--- src/rtl/dmem_arbiter_if.sv ---
// rtl/dmem_arbiter_if.sv - requester and data-memory signal bundle for dmem_arbiter
interface dmem_arbiter_if #(
    parameter int ADDR_W = 8,
    parameter int DATA_W = 32
);
    logic              req0, req1;
    logic              we0, we1;
    logic [ADDR_W-1:0] addr0, addr1;
    logic [DATA_W-1:0] wdata0, wdata1;
    logic              gnt0, gnt1;
    logic              done0, done1;
    logic [DATA_W-1:0] rdata0, rdata1;
    logic              busy;
    logic              mem_en, mem_wen;
    logic [ADDR_W-1:0] mem_addr;
    logic [DATA_W-1:0] mem_wdata;
    logic [DATA_W-1:0] mem_rdata;

    // Arbiter side
    modport slave (
        input  req0, req1, we0, we1, addr0, addr1, wdata0, wdata1, mem_rdata,
        output gnt0, gnt1, done0, done1, rdata0, rdata1, busy,
               mem_en, mem_wen, mem_addr, mem_wdata
    );

    // Requesters plus memory side
    modport master (
        output req0, req1, we0, we1, addr0, addr1, wdata0, wdata1, mem_rdata,
        input  gnt0, gnt1, done0, done1, rdata0, rdata1, busy,
               mem_en, mem_wen, mem_addr, mem_wdata
    );
endinterface

--- src/rtl/dmem_arbiter.sv ---
// rtl/dmem_arbiter.sv - two-port round-robin arbiter onto a single-port data memory
module dmem_arbiter #(
    parameter int ADDR_W = 8,
    parameter int DATA_W = 32
) (
    input  logic          clk,
    input  logic          rst_n,
    dmem_arbiter_if.slave bus
);
    typedef enum logic [1:0] {IDLE, ISSUE, RDATA, DONE} state_e;

    state_e            state_q, state_d;
    logic              ptr_q, ptr_d;
    logic              owner_q, owner_d;
    logic              we_q, we_d;
    logic [ADDR_W-1:0] addr_q, addr_d;
    logic [DATA_W-1:0] wdata_q, wdata_d;
    logic [DATA_W-1:0] rdata0_q, rdata0_d;
    logic [DATA_W-1:0] rdata1_q, rdata1_d;
    logic              win;

    always_ff @(posedge clk or negedge rst_n) begin
        if (!rst_n) begin
            state_q  <= IDLE;
            ptr_q    <= 1'b0;
            owner_q  <= 1'b0;
            we_q     <= 1'b0;
            addr_q   <= '0;
            wdata_q  <= '0;
            rdata0_q <= '0;
            rdata1_q <= '0;
        end else begin
            state_q  <= state_d;
            ptr_q    <= ptr_d;
            owner_q  <= owner_d;
            we_q     <= we_d;
            addr_q   <= addr_d;
            wdata_q  <= wdata_d;
            rdata0_q <= rdata0_d;
            rdata1_q <= rdata1_d;
        end
    end

    always_comb begin
        state_d  = state_q;
        ptr_d    = ptr_q;
        owner_d  = owner_q;
        we_d     = we_q;
        addr_d   = addr_q;
        wdata_d  = wdata_q;
        rdata0_d = rdata0_q;
        rdata1_d = rdata1_q;
        // The pointer only matters on a tie; a sole requester always wins.
        win      = (bus.req0 && bus.req1) ? ptr_q : bus.req1;
        case (state_q)
            IDLE: begin
                if (bus.req0 || bus.req1) begin
                    owner_d = win;
                    ptr_d   = ~win;
                    we_d    = win ? bus.we1    : bus.we0;
                    addr_d  = win ? bus.addr1  : bus.addr0;
                    wdata_d = win ? bus.wdata1 : bus.wdata0;
                    state_d = ISSUE;
                end
            end
            ISSUE: state_d = we_q ? DONE : RDATA;
            RDATA: begin
                // Memory output is registered, so it is valid during this state.
                if (owner_q) rdata1_d = bus.mem_rdata;
                else         rdata0_d = bus.mem_rdata;
                state_d = DONE;
            end
            DONE:    state_d = IDLE;
            default: state_d = IDLE;
        endcase
    end

    assign bus.gnt0      = (state_q == ISSUE) && !owner_q;
    assign bus.gnt1      = (state_q == ISSUE) &&  owner_q;
    assign bus.done0     = (state_q == DONE)  && !owner_q;
    assign bus.done1     = (state_q == DONE)  &&  owner_q;
    assign bus.busy      = (state_q != IDLE);
    assign bus.mem_en    = (state_q == ISSUE);
    assign bus.mem_wen   = (state_q == ISSUE) && we_q;
    assign bus.mem_addr  = addr_q;
    assign bus.mem_wdata = wdata_q;
    assign bus.rdata0    = rdata0_q;
    assign bus.rdata1    = rdata1_q;
endmodule

--- src/flat_wrapper.sv ---
// flat-port wrapper written by rule: the top's interface ports become plain ports
module dmem_arbiter_flat 
#(
    parameter int ADDR_W = 8,
    parameter int DATA_W = 32
)
  (clk, rst_n, bus_req0, bus_req1, bus_we0, bus_we1, bus_addr0, bus_addr1, bus_wdata0, bus_wdata1, bus_mem_rdata, bus_gnt0, bus_gnt1, bus_done0, bus_done1, bus_rdata0, bus_rdata1, bus_busy, bus_mem_en, bus_mem_wen, bus_mem_addr, bus_mem_wdata);
  dmem_arbiter_if #(.ADDR_W(ADDR_W), .DATA_W(DATA_W)) bus_i ();
  input  logic clk;
  input  logic rst_n;
  input wire logic [$bits(bus_i.req0)-1:0] bus_req0;
  input wire logic [$bits(bus_i.req1)-1:0] bus_req1;
  input wire logic [$bits(bus_i.we0)-1:0] bus_we0;
  input wire logic [$bits(bus_i.we1)-1:0] bus_we1;
  input wire logic [$bits(bus_i.addr0)-1:0] bus_addr0;
  input wire logic [$bits(bus_i.addr1)-1:0] bus_addr1;
  input wire logic [$bits(bus_i.wdata0)-1:0] bus_wdata0;
  input wire logic [$bits(bus_i.wdata1)-1:0] bus_wdata1;
  input wire logic [$bits(bus_i.mem_rdata)-1:0] bus_mem_rdata;
  output wire logic [$bits(bus_i.gnt0)-1:0] bus_gnt0;
  output wire logic [$bits(bus_i.gnt1)-1:0] bus_gnt1;
  output wire logic [$bits(bus_i.done0)-1:0] bus_done0;
  output wire logic [$bits(bus_i.done1)-1:0] bus_done1;
  output wire logic [$bits(bus_i.rdata0)-1:0] bus_rdata0;
  output wire logic [$bits(bus_i.rdata1)-1:0] bus_rdata1;
  output wire logic [$bits(bus_i.busy)-1:0] bus_busy;
  output wire logic [$bits(bus_i.mem_en)-1:0] bus_mem_en;
  output wire logic [$bits(bus_i.mem_wen)-1:0] bus_mem_wen;
  output wire logic [$bits(bus_i.mem_addr)-1:0] bus_mem_addr;
  output wire logic [$bits(bus_i.mem_wdata)-1:0] bus_mem_wdata;
  assign bus_i.req0 = bus_req0;
  assign bus_i.req1 = bus_req1;
  assign bus_i.we0 = bus_we0;
  assign bus_i.we1 = bus_we1;
  assign bus_i.addr0 = bus_addr0;
  assign bus_i.addr1 = bus_addr1;
  assign bus_i.wdata0 = bus_wdata0;
  assign bus_i.wdata1 = bus_wdata1;
  assign bus_i.mem_rdata = bus_mem_rdata;
  assign bus_gnt0 = bus_i.gnt0;
  assign bus_gnt1 = bus_i.gnt1;
  assign bus_done0 = bus_i.done0;
  assign bus_done1 = bus_i.done1;
  assign bus_rdata0 = bus_i.rdata0;
  assign bus_rdata1 = bus_i.rdata1;
  assign bus_busy = bus_i.busy;
  assign bus_mem_en = bus_i.mem_en;
  assign bus_mem_wen = bus_i.mem_wen;
  assign bus_mem_addr = bus_i.mem_addr;
  assign bus_mem_wdata = bus_i.mem_wdata;
  dmem_arbiter #(.ADDR_W(ADDR_W), .DATA_W(DATA_W)) u_core (.clk(clk), .rst_n(rst_n), .bus(bus_i));
endmodule
--- config.mk ---
export PLATFORM = asap7
export DESIGN_NAME = dmem_arbiter_flat
export DESIGN_NICKNAME = d
export VERILOG_FILES = /design/src/rtl/dmem_arbiter_if.sv /design/src/rtl/dmem_arbiter.sv /design/src/flat_wrapper.sv
export SDC_FILE = /design/constraint.sdc
export NUM_CORES = 1
export LEC_CHECK = 0
export BUFFER_PORTS_ARGS = -buffer_cell BUFx2_ASAP7_75t_R
export CORE_MARGIN = 2
export CORE_UTILIZATION = 40
export CORNER = BC
export DETAILED_ROUTE_END_ITERATION = 6
export PLACE_DENSITY_LB_ADDON = 0.1
export SYNTH_ARGS = -nofsm -noshare
export SYNTH_HDL_FRONTEND = slang
export SYNTH_SLANG_ARGS = --single-unit
--- constraint.sdc ---
# times in ps, capacitances in fF
create_clock -name clk -period 350 [get_ports clk]
set_input_delay 52.5 -clock clk [delete_from_list [all_inputs] [get_ports clk]]
set_output_delay 52.5 -clock clk [all_outputs]
set_load 10 [all_outputs]
## Word-level counts from Yosys, hierarchy flattened

Cells that the tools add are included.

| word-level totals | value |
|---|---|
| output and inout port bits | 111 |
| logic and storage cells | 34 |
| register bits after elaboration | 109 |
| bits of input ports | 118 |

| cells by class | value |
|---|---|
| bitwise operators | 2 |
| reduce and logical (&&, ||, !) cells | 13 |
| muxes and demuxes | 7 |
| eq/ne operators | 4 |

Operators by type and width:

| cell | number |
|---|---|
| $mux W32 | 1 |
| $mux W8 | 1 |
| $pmux W2 S4 | 1 |
| $logic_and A1 B1 Y1 | 6 |
| $reduce_and A2 Y1 | 3 |
| $eq A2 B2 Y1 const B | 2 |
| $mux W1 | 3 |
| $eq A2 B1 Y1 const B | 1 |
| $logic_not A2 Y1 | 1 |
| $mux W2 | 1 |
| $ne A2 B1 Y1 const B | 1 |
| $not A1 Y1 | 2 |
| $reduce_bool A2 Y1 | 1 |
| $logic_not A1 Y1 | 1 |
| $logic_or A1 B1 Y1 | 1 |

## Depth between registers and ports, before layout

Gate-level depths: netlist (run 1).

| logic depth | value |
|---|---|
| depth in word-level cells | 3 |
| mapped depth | 6 |
| mapped depth without buffers | 4 |

## Worst setup path before layout (run 1)

Ideal clock, no wire load.

| timing path | value |
|---|---|
| kind | reg-to-output |
| start point | register u_core.state_q[0] |
| end point | output bus_done0 |
| cell stages (with the launch flop) | 6 |
| setup slack | 146.1 ps |
| data required time | 297.5 ps |
| arrival | 151.4 ps |
| buffers on the path | 3 |
| cells stage by stage | DFFASRHQNx1 BUFx3 INVx2 BUFx3 BUFx3 AND3x1 |

| between the ends | value |
|---|---|
| word-level cells in the longest chain between the ends | 2 |

Ends and longest elaborated chain:

| item | line | source |
|---|---|---|
| start, declared | dmem_arbiter.sv:12 | `state_e state_q, state_d;` |
| start signal, assigned | dmem_arbiter.sv:33 | `state_q <= state_d;` |
| $eq A2 B2 Y1 | dmem_arbiter.sv:80 | `assign bus.done0 = (state_q == DONE) && !owner_q;` |
| $logic_and A1 B1 Y1 | dmem_arbiter.sv:80 |  |
| end, declared | flat_wrapper.sv:22 | `output wire logic [$bits(bus_i.done0)-1:0] bus_done0;` |

No other way between the ends.

## Worst setup path after layout (run 1)

| timing path | value |
|---|---|
| start point | register u_core.owner_q |
| end point | output bus_done1 |

| between the ends | value |
|---|---|
| word-level cells in the longest chain between the ends | 1 |

Ends and longest elaborated chain:

| item | line | source |
|---|---|---|
| start, declared | dmem_arbiter.sv:14 | `logic owner_q, owner_d;` |
| start signal, assigned | dmem_arbiter.sv:35 | `owner_q <= owner_d;` |
| $logic_and A1 B1 Y1 | dmem_arbiter.sv:81 | `assign bus.done1 = (state_q == DONE) && owner_q;` |
| end, declared | flat_wrapper.sv:23 | `output wire logic [$bits(bus_i.done1)-1:0] bus_done1;` |

No other way between the ends.

==> impl_results.md, run 1 <==
- Die W: between 15 and 20 µm
- Worst endpoint data arrival time: approximately 210 ps
- Max-slew headroom: approximately half
- Dpl hpwl: between 1500 and 2000 µm
- Clock share of power: around 8.2%
- Pleak: around 40 nW
- Resized cells post-CTS: 0
- Clock transition at path regs: 23 ps
- Final #Nets: approximately 880
- Clock buffer depth: 2
- Minimum clock period: between 200 and 300 ps
- Layout cell share with drive strength beyond 1: between 40 and 50%
- Number of remaining DRC errors: 0
- Layout fillers: ~980
- TritonCTS clock tree: done
- Int Pwr: 1.54 mW
- Number of detailed-route iterations in the first pass: 4
- # IOs: approximately 230
- Initial Util: 41.4%
- Max-slew violation count: 0
- CTS H-tree depth: 3
- Worst Setup End Kind: primary output
- Routed len/inst: ~2.3 µm
- Synth Instances: roughly 450
- Status: complete, no violations
- WS Path Type: register to primary output
- Total Negative Setup Slacks: 0 ps
- Sw Ratio: slightly above 50%
- R2R depth: 4
- Crit start category: register
- Synth Warn #: 1
- Full die area: roughly 300 µm²
- Worst-Skew Late Latency: 50 ps
- Logic pwr share: 63.8%
- Required time worst endpoint: slightly below 300 ps
- Worst Clk Skew: 3.65 ps
- Worst-Margin Slew: roughly 160 ps
- Initial DRC Count: ~120
- Post-synthesis cell type count: 20
- Seq/Total Area, Yosys: between 50% and 60%
- Post-CTS Setup Inserts: 0
- ANT nets after route: 0
- Non-Filler Instances: about 870
- Area of the multi-input gates: roughly 21 µm²
- Row count: 48
- Routability cong.: about 0.56
- Total wire length: approximately 2000 µm
- Seq. cell area: around 41 µm²
- Vias: around 5700
- P&R area growth vs syn: 32.9%
- Gr usage total: around 7.9%
- CP max FO: 67
- Compound-Gate Fraction of Synth Area: 19.4%
- Max_cap viols: 0
- Synth Area per Inst: 0.159 µm²
- FF+latch count, synth: 109
- Hold path depth: 2
- Sequential power share: 28.0%
- Post-Syn Area: 71.2 µm²
- CTS Sinks: about 110
- First-pass GRT wire length: 3030 µm
- Core area: around 170 µm²
- Pwr dens: around 33000 nW/µm²
- Peak supply drop: slightly above 0.006 V
- Simple-gate share of the synthesized area: 10.5%
- Grt ovf: 0
- Root Driver: BUFx4
- Antenna cell count: 0
- RSZ-0062 raised after global routing: no
- Largest net degree at the start of global routing: between 60 and 70
- CTS Hold Buffers Added: 0
- DP Cell Count: approximately 850
- CTS buffer count: 9
- XOR/XNOR share of the synthesized area: 0.225%
- Final Hold Violating Endpoints: 0
- P_sw: 1.60 mW
- Adder-Cell Fraction of Synth Area: 0%
- Post-DR vias/cell: between 6 and 7
- Die height: 17.3 µm
- Fmax: about 3800 MHz
- Port Buffers: approximately 230
- Final worst-path cycle share: 76.0%
- Vias in the first global route: between 5000 and 6000
- Path type of the worst min-delay path: primary input to register
- Setup violators final: 0
- Largest family of logic cells by synthesized area: compound AO/OA/AOI/OAI gates
path summary, 6_finish.rpt:
kind,from,endpoint,slack [ps]
setup reg to reg,u_core.state_q[0],u_core.bus.mem_wdata[6],109
setup / recovery,u_core.owner_q,bus_done1,84
min in group asynchronous,rst_n,u_core.bus.rdata1[27],26
hold reg to reg,u_core.bus.rdata0[23],u_core.bus.rdata0[23],48
max in group asynchronous,rst_n,u_core.bus.mem_addr[3],238
hold / removal,bus_wdata1[5],u_core.bus.mem_wdata[5],15
metal layers:
layer	global-route usage, %	vias up	wire length, µm	share of wire (%)
M1	-	2093	-	-
M2	16.1	2998	689	35
M3	13.9	485	847	42
M4	5.45	139	305	15
M5	3.99	0	153	7.7
M6	0	0	0	0
M7	0	-	0	0
Yosys cell counts:
library cell	number	area (µm²)
AND2x2	1	0.0875
AO222x2	41	7.17
DFFASRHQNx1	109	41.3
INVx3	1	0.0729
OA21x2	32	3.27
AND4x1	32	3.27
AO21x2	1	0.102
AND3x1	5	0.437
BUFx6f	4	0.583
TIEHIx1	1	0.0437
OA211x2	2	0.233
AO21x1	35	3.06
INVx1	111	4.86
AND2x4	1	0.146
OR4x1	32	3.27
INVx2	1	0.0583
BUFx2	23	1.68
BUFx3	13	1.14
XOR2x2	1	0.160
OR3x1	3	0.262
worst max-delay path, cell delays in order (launching register included):
cell and delay [ps]:
DFFASRHQNx1 45, BUFx3 36, OR3x1 34, INVx1 7, BUFx2 26
flip-flops by register name, summed over array words and instances (netlist names):
| name | count |
|---|---|
| u_core.ptr_q | 1 |
| u_core.we_q | 1 |
| u_core.bus.rdata0 | 32 |
| u_core.bus.mem_wdata | 32 |
| u_core.owner_q | 1 |
| u_core.bus.rdata1 | 32 |
| u_core.state_q | 2 |
| u_core.bus.mem_addr | 8 |
layout by cell type (no fill, tap or decap):
master,Yosys,layout
OR3x1,3,3
OA21x2,32,32
INVx2,1,1
AND4x1,32,32
AO21x2,1,1
INVx3,1,4
OA211x2,2,2
INVx4,0,2
AND2x4,1,1
AND3x1,5,5
AO222x2,41,41
BUFx6f,4,2
OR4x1,32,32
AND2x2,1,1
TIEHIx1,1,109
BUFx4,0,9
BUFx3,13,8
XOR2x2,1,1
BUFx2,23,228
BUFx8,0,1
AO21x1,35,35
INVx1,111,111
BUFx12,0,1
DFFASRHQNx1,109,109
stage by stage:
step	setup WS (ps)	util [%]	cell area [µm²]	hold slack [ps]	power, mW
detailed placement	115	54.0	92.9	47.7	2.91
global placement	116	54.0	92.9	47.7	2.90
CTS	80.5	55.0	94.7	13.2	3.16
finish	84.2	55.0	94.7	14.6	3.14
floorplan	146	-	75.9	35.6	2.55
global route	76.4	55.0	94.7	10.9	3.24
layout make-up:
type,instances,share of cell area (%)
well taps,96,2.96
repair buffers,238,18.6
clock inverters,5,0.416
clock buffers,11,1.40
tie cells,109,5.04
flip-flops and latches,109,43.6
inverters,113,5.27
multi-input cells,186,22.7
cells by family (layout without fill, tap and decap cells):
group                  Yosys count  after routing
flip-flops                     109            109
other                            1            109
AO/OA/AOI/OAI                  111            111
buffers and inverters          153            367
AND/OR/NAND/NOR                 74             74
XOR/XNOR                         1              1
power by group through the flow:
| stage | clock network [mW] | registers [mW] | logic [mW] |
|---|---|---|---|
| detailed placement | 0 | 0.898 | 2.02 |
| CTS | 0.262 | 0.882 | 2.02 |
| global route | 0.276 | 0.891 | 2.07 |
| finish | 0.257 | 0.881 | 2.01 |
| floorplan | 0 | 0.890 | 1.66 |
| global placement | 0 | 0.895 | 2.00 |
Note: power is estimated with default switching activity, not from simulation.
==> inputs of run 2 (changes only) <==
Clock period 350 ps to 276 ps, I/O delays scaled along.
==> run 2 against run 1 <==
Via count barely moved. Power is 27% higher. First-iteration DRC count grew 54%. Combinational power rose by 26%. Die area is the same. Sequential share of layout area down 0.17 points. Non-clock buffer count is 2 higher. Critical path depth did not move. Clock power rose by 31%. Count of clock-buffer cells in the layout grew 5.
==> impl_results.md, run 2 (synthesized netlist as in run 1, its figures left out) <==
- Status: complete, no violations
- Routability cong.: 0.570
- Layout fillers: between 900 and 1000
- Pwr dens: roughly 42000 nW/µm²
- Die W: 17.3 µm
- Non-Filler Instances: about 870
- Pleak: about 40 nW
- ANT nets after route: 0
- P_sw: roughly 2.0 mW
- Vias in the first global route: between 5000 and 6000
- Resized cells post-CTS: 0
- Post-DR vias/cell: ~6.6
- Grt ovf: 0
- Core area: about 170 µm²
- CTS Hold Buffers Added: 0
- R2R depth: 3
- Path type of the worst min-delay path: primary input to register
- Worst r2r dst: u_core.bus.mem_wdata[7]
- Die height: around 17 µm
- Clock share of power: ~8.4%
- RSZ-0062 raised after global routing: no
- Max-slew violation count: 0
- Required time worst endpoint: 235 ps
- Final worst-path cycle share: a little over nine tenths
- Initial Util: 41.4%
- CTS Sinks: 109
- Dpl hpwl: between 1500 and 2000 µm
- Hold Slack: between 4 and 5 ps
- Logic pwr share: a little over three fifths
- M2 wire length: slightly above 700 µm
- M4 wire length: ~280 µm
- M3 WL: 855 µm
- DP Cell Count: 853
- Clock transition at path regs: 22 ps
- Hold path depth: 2
- Antenna cell count: 0
- Commonest cells after routing, fill and taps aside: BUFx2 (232), INVx1 (111), DFFASRHQNx1 (109), TIEHIx1 (109), AO222x2 (41)
- Vias: between 5000 and 6000
- CTS H-tree depth: 3
- R2R Setup Slk: 38 ps
- Commonest non-fill, non-tap cell in the layout: BUFx2
- Final Hold Violating Endpoints: 0
- Worst Clk Skew: 3.53 ps
- Crit start category: register
- R2R Path Start: u_core.state_q[0]
- CP max FO: 27
- P&R area growth vs syn: 33.5%
- Routed len/inst: 2.33 µm
- Row count: 48
- Slack of the critical path: between 15 and 20 ps
- Total wire length: roughly 2000 µm
- Initial DRC Count: ~190
- Full die area: roughly 300 µm²
- Root Driver: BUFx4
- Sw Ratio: between 50% and 60%
- First-pass GRT wire length: approximately 3000 µm
- Setup violators final: 0
- Number of remaining DRC errors: 0
- Fmax: about 3800 MHz
- Port Buffers: around 230
- Post-CTS Setup Inserts: 0
- Worst endpoint data arrival time: approximately 220 ps
- Worst Setup End Kind: primary output
- Int Pwr: about 2.0 mW
- Max_cap viols: 0
- Peak supply drop: about 0.007 V
- Hold Startpoint: bus_wdata1[20]
- Final #Nets: between 800 and 900
- Largest net degree at the start of global routing: between 40 and 50
- WS Path Type: register to primary output
- Max-slew headroom: around 57%
- Worst-Skew Late Latency: 49 ps
- Pre-CTS setup slack: approximately 53 ps
- Sequential power share: about 28%
- Number of detailed-route iterations in the first pass: 4
- Layout cell share with drive strength beyond 1: around 44%
- Minimum clock period: approximately 260 ps
- Total Negative Setup Slacks: 0 ps
- Gr usage total: 7.91%
- # IOs: approximately 230
- Worst-Margin Slew: approximately 140 ps
- CTS buffer count: 9
- TritonCTS clock tree: done
- Clock buffer depth: 2
- WHS Endpoint: u_core.bus.mem_wdata[20]
## run 2: cell types whose count changed in the layout (fill, tap and decap cells not counted)
| cell | change |
|---|---|
| BUFx6f | +2 |
| BUFx8 | +1 |
| INVx4 | -2 |
| INVx3 | -3 |
| BUFx2 | +4 |
## run 2: layout make-up
class,instances,area [µm²],area share [%]
clock buffers,16,1.79,1.89
inverters,113,4.99,5.25
multi-input cells,186,21.5,22.6
flip-flops and latches,109,41.3,43.5
well taps,96,2.80,2.95
tie cells,109,4.77,5.02
repair buffers,240,17.9,18.8
## run 2: worst max-delay path by stage
stage / from / endpoint / cells past startpoint
floorplan: u_core.state_q[0] / bus_done0 / 5
global placement: u_core.state_q[0] / u_core.bus.mem_wdata[10] / 3
detailed placement: u_core.state_q[0] / u_core.bus.mem_wdata[7] / 3
CTS: u_core.state_q[0] / bus_mem_wen / 3
global route: u_core.state_q[0] / bus_done1 / 4
finish: u_core.state_q[0] / bus_done1 / 4
## run 2: metrics by stage
stage                     cell area [µm²]  util, %  power, mW
final                                95.0     55.2       4.01
after CTS                            95.0     55.2       4.03
after global routing                 95.0     55.2       4.13
after global placement               93.2     54.2       3.69
after detailed placement             93.2     54.2       3.71
after floorplan                      75.9        -       3.24
## run 2: power by group through the flow
stage | clock, mW | sequential, mW | combinational, mW
after global placement | 0 | 1.15 | 2.54
after CTS | 0.341 | 1.13 | 2.56
after global routing | 0.358 | 1.15 | 2.62
after detailed placement | 0 | 1.15 | 2.55
after floorplan | 0 | 1.13 | 2.11
final | 0.336 | 1.13 | 2.54
## run 2: worst max-delay path, cell delays in order (launching register included)
cell,delay [ps]
DFFASRHQNx1,74
BUFx6f,30
OR3x1,25
INVx1,7
BUFx2,25
## run 2: routing by layer
| layer | part of all wire, % | GRT usage, % |
|---|---|---|
| M2 | 36 | 15.8 |
| M3 | 42 | 14.2 |
| M4 | 14 | 5.01 |
| M5 | 8.2 | 4.28 |
| M6 | 0 | 0 |
| M7 | 0 | 0 |
==> inputs of run 3 (changes only) <==
Settings changed: REMOVE_ABC_BUFFERS set to 1.
==> run 3 against run 2 <==
Critical path depth unchanged. Worst setup slack got worse by 4.9 ps. Global-route usage about the same. First-iteration DRC count decreased by 23%. Power increased by 0.81%. Maximum frequency decreased by 1.8%. Design area increased by 0.41%. Clock power increased by 6.5%. Largest power group unchanged.
==> impl_results.md, run 3 (synthesized netlist as in run 1, its figures left out) <==
- Vias in the first global route: 5322
- Row count: 48
- Antenna cell count: 0
- Status: complete, no violations
- Peak supply drop: around 0.0074 V
- Routability cong.: about 0.56
- # IOs: ~230
- Post-DR vias/cell: ~6.6
- Die height: 17.3 µm
- Pwr dens: between 40000 and 50000 nW/µm²
- CTS buffer count: 9
- Number of remaining DRC errors: 0
- Max-slew headroom: between 50% and 60%
- Worst Setup End Kind: primary output
- Worst-Skew Late Latency: ~49 ps
- Vias: 5758
- Die W: 17.3 µm
- Final instance area: between 90 and 100 µm²
- Worst r2r dst: u_core.bus.mem_addr[3]
- Final Hold Violating Endpoints: 0
- P_sw: 2.04 mW
- Sequential power share: 27.7%
- Minimum clock period: approximately 270 ps
- Logic pwr share: 63.4%
- Port Buffers: about 230
- Pleak: slightly above 40 nW
- Fmax: between 3000 and 4000 MHz
- Path type of the worst min-delay path: primary input to async pin
- Largest net degree at the start of global routing: 68
- Worst Clk Skew: approximately 3.2 ps
- RSZ-0062 raised after global routing: no
- R2R Setup Slk: 40 ps
- P&R area growth vs syn: 34.0%
- Routed len/inst: 2.35 µm
- Dpl hpwl: roughly 1600 µm
- Pre-CTS setup slack: 58.0 ps
- Max-slew violation count: 0
- Final #Nets: about 890
- Gr usage total: 7.94%
- Post-CTS Setup Inserts: 0
- Core area: 172 µm²
- R2R Path Start: u_core.state_q[1]
- Layout fillers: ~950
- Sw Ratio: around half
- CTS Sinks: roughly 110
- Initial Util: 41.4%
- Dpl cell area: approximately 93 µm²
- Full die area: roughly 300 µm²
- Worst-Margin Slew: 134 ps
- Setup violators final: 0
- Slack of the critical path: roughly 11 ps
- CP max FO: 67
- TritonCTS clock tree: done
- Max_cap viols: 0
- Initial DRC Count: about 150
- Clock share of power: ~8.9%
- Int Pwr: 2.00 mW
- Final worst-path cycle share: a little over nine tenths
- Commonest cells after routing, fill and taps aside: BUFx2 (233), INVx1 (111), DFFASRHQNx1 (109), TIEHIx1 (109), AO222x2 (41)
- CTS H-tree depth: 3
- R2R depth: 4
- Layout cell share with drive strength beyond 1: between 40% and 50%
- Required time worst endpoint: ~230 ps
- Worst endpoint data arrival time: about 220 ps
- Commonest non-fill, non-tap cell in the layout: BUFx2
- Design Power: roughly 4 mW
- First-pass GRT wire length: 3030 µm
- Number of detailed-route iterations in the first pass: 4
- Root Driver: BUFx4
- ANT nets after route: 0
- Total wire length: a little over 2000 µm
- Crit start category: register
- Clock buffer depth: 2
- Clock transition at path regs: around 22 ps
- WS Path Type: register to primary output
- Grt ovf: 0
## run 3: layout make-up
class                           count  area [µm²]  area share (%)
Multi-Input combinational cell    186        21.5            22.5
Timing Repair Buffer              243        18.2            19.1
Inverter                          113        4.99            5.23
Sequential cell                   109        41.3            43.3
Tap cell                           96        2.80            2.93
Clock buffer                       14        1.76            1.85
Clock inverter                      2       0.146           0.153
Tie cell                          109        4.77            5.00
## run 3: timing repair
item                      4_1_cts  5_1_grt
gates resized for setup         0        0
hold endpoints to repair        0        3
hold buffers                    0        3
## run 3: power by group through the flow
| stage | logic, mW | clock network [mW] | registers (mW) |
|---|---|---|---|
| 6_report | 2.56 | 0.358 | 1.12 |
| 5_1_grt | 2.65 | 0.379 | 1.13 |
| 4_1_cts | 2.58 | 0.363 | 1.12 |
| 3_5_place_dp | 2.57 | 0 | 1.14 |
| 3_3_place_gp | 2.56 | 0 | 1.14 |
| 2_1_floorplan | 1.92 | 0 | 1.22 |
## run 3: worst max-delay path by stage
stage                                           to  slack [ps]              start  cells past startpoint
after global routing                     bus_done1           9     u_core.owner_q                      4
after CTS                              bus_mem_wen          26  u_core.state_q[0]                      3
after global placement     u_core.bus.mem_wdata[7]          59  u_core.state_q[1]                      4
final                                    bus_done1          11     u_core.owner_q                      4
after detailed placement  u_core.bus.mem_wdata[29]          58  u_core.state_q[1]                      4
after floorplan               u_core.bus.rdata1[0]         -78  u_core.state_q[1]                      3
## run 3: metal layers
| layer | track usage, % | routed length (µm) | up-vias |
|---|---|---|---|
| M1 | - | - | 2103 |
| M2 | 16.1 | 734 | 3090 |
| M3 | 13.5 | 838 | 445 |
| M4 | 6.64 | 348 | 120 |
| M5 | 3.44 | 129 | 0 |
| M6 | 0 | 0 | 0 |
| M7 | 0 | 0 | - |
## run 3: critical path, stage by stage (launching register included)
cell	delay [ps]
DFFASRHQNx1	48
BUFx6f	24
OR3x1	36
INVx1	7
BUFx2	25
## run 3: per-stage QoR
| step | hold slack, ps | utilization [%] | setup TNS [ps] | instances |
|---|---|---|---|---|
| floorplan | 24.5 | - | -3048 | 517 |
| global placement | 47.6 | 54.2 | 0 | 853 |
| detailed placement | 47.7 | 54.2 | 0 | 853 |
| CTS | 2.18 | 55.3 | 0 | 869 |
| global route | 0.00249 | 55.4 | 0 | 872 |
| finish | 4.26 | 55.4 | 0 | 872 |
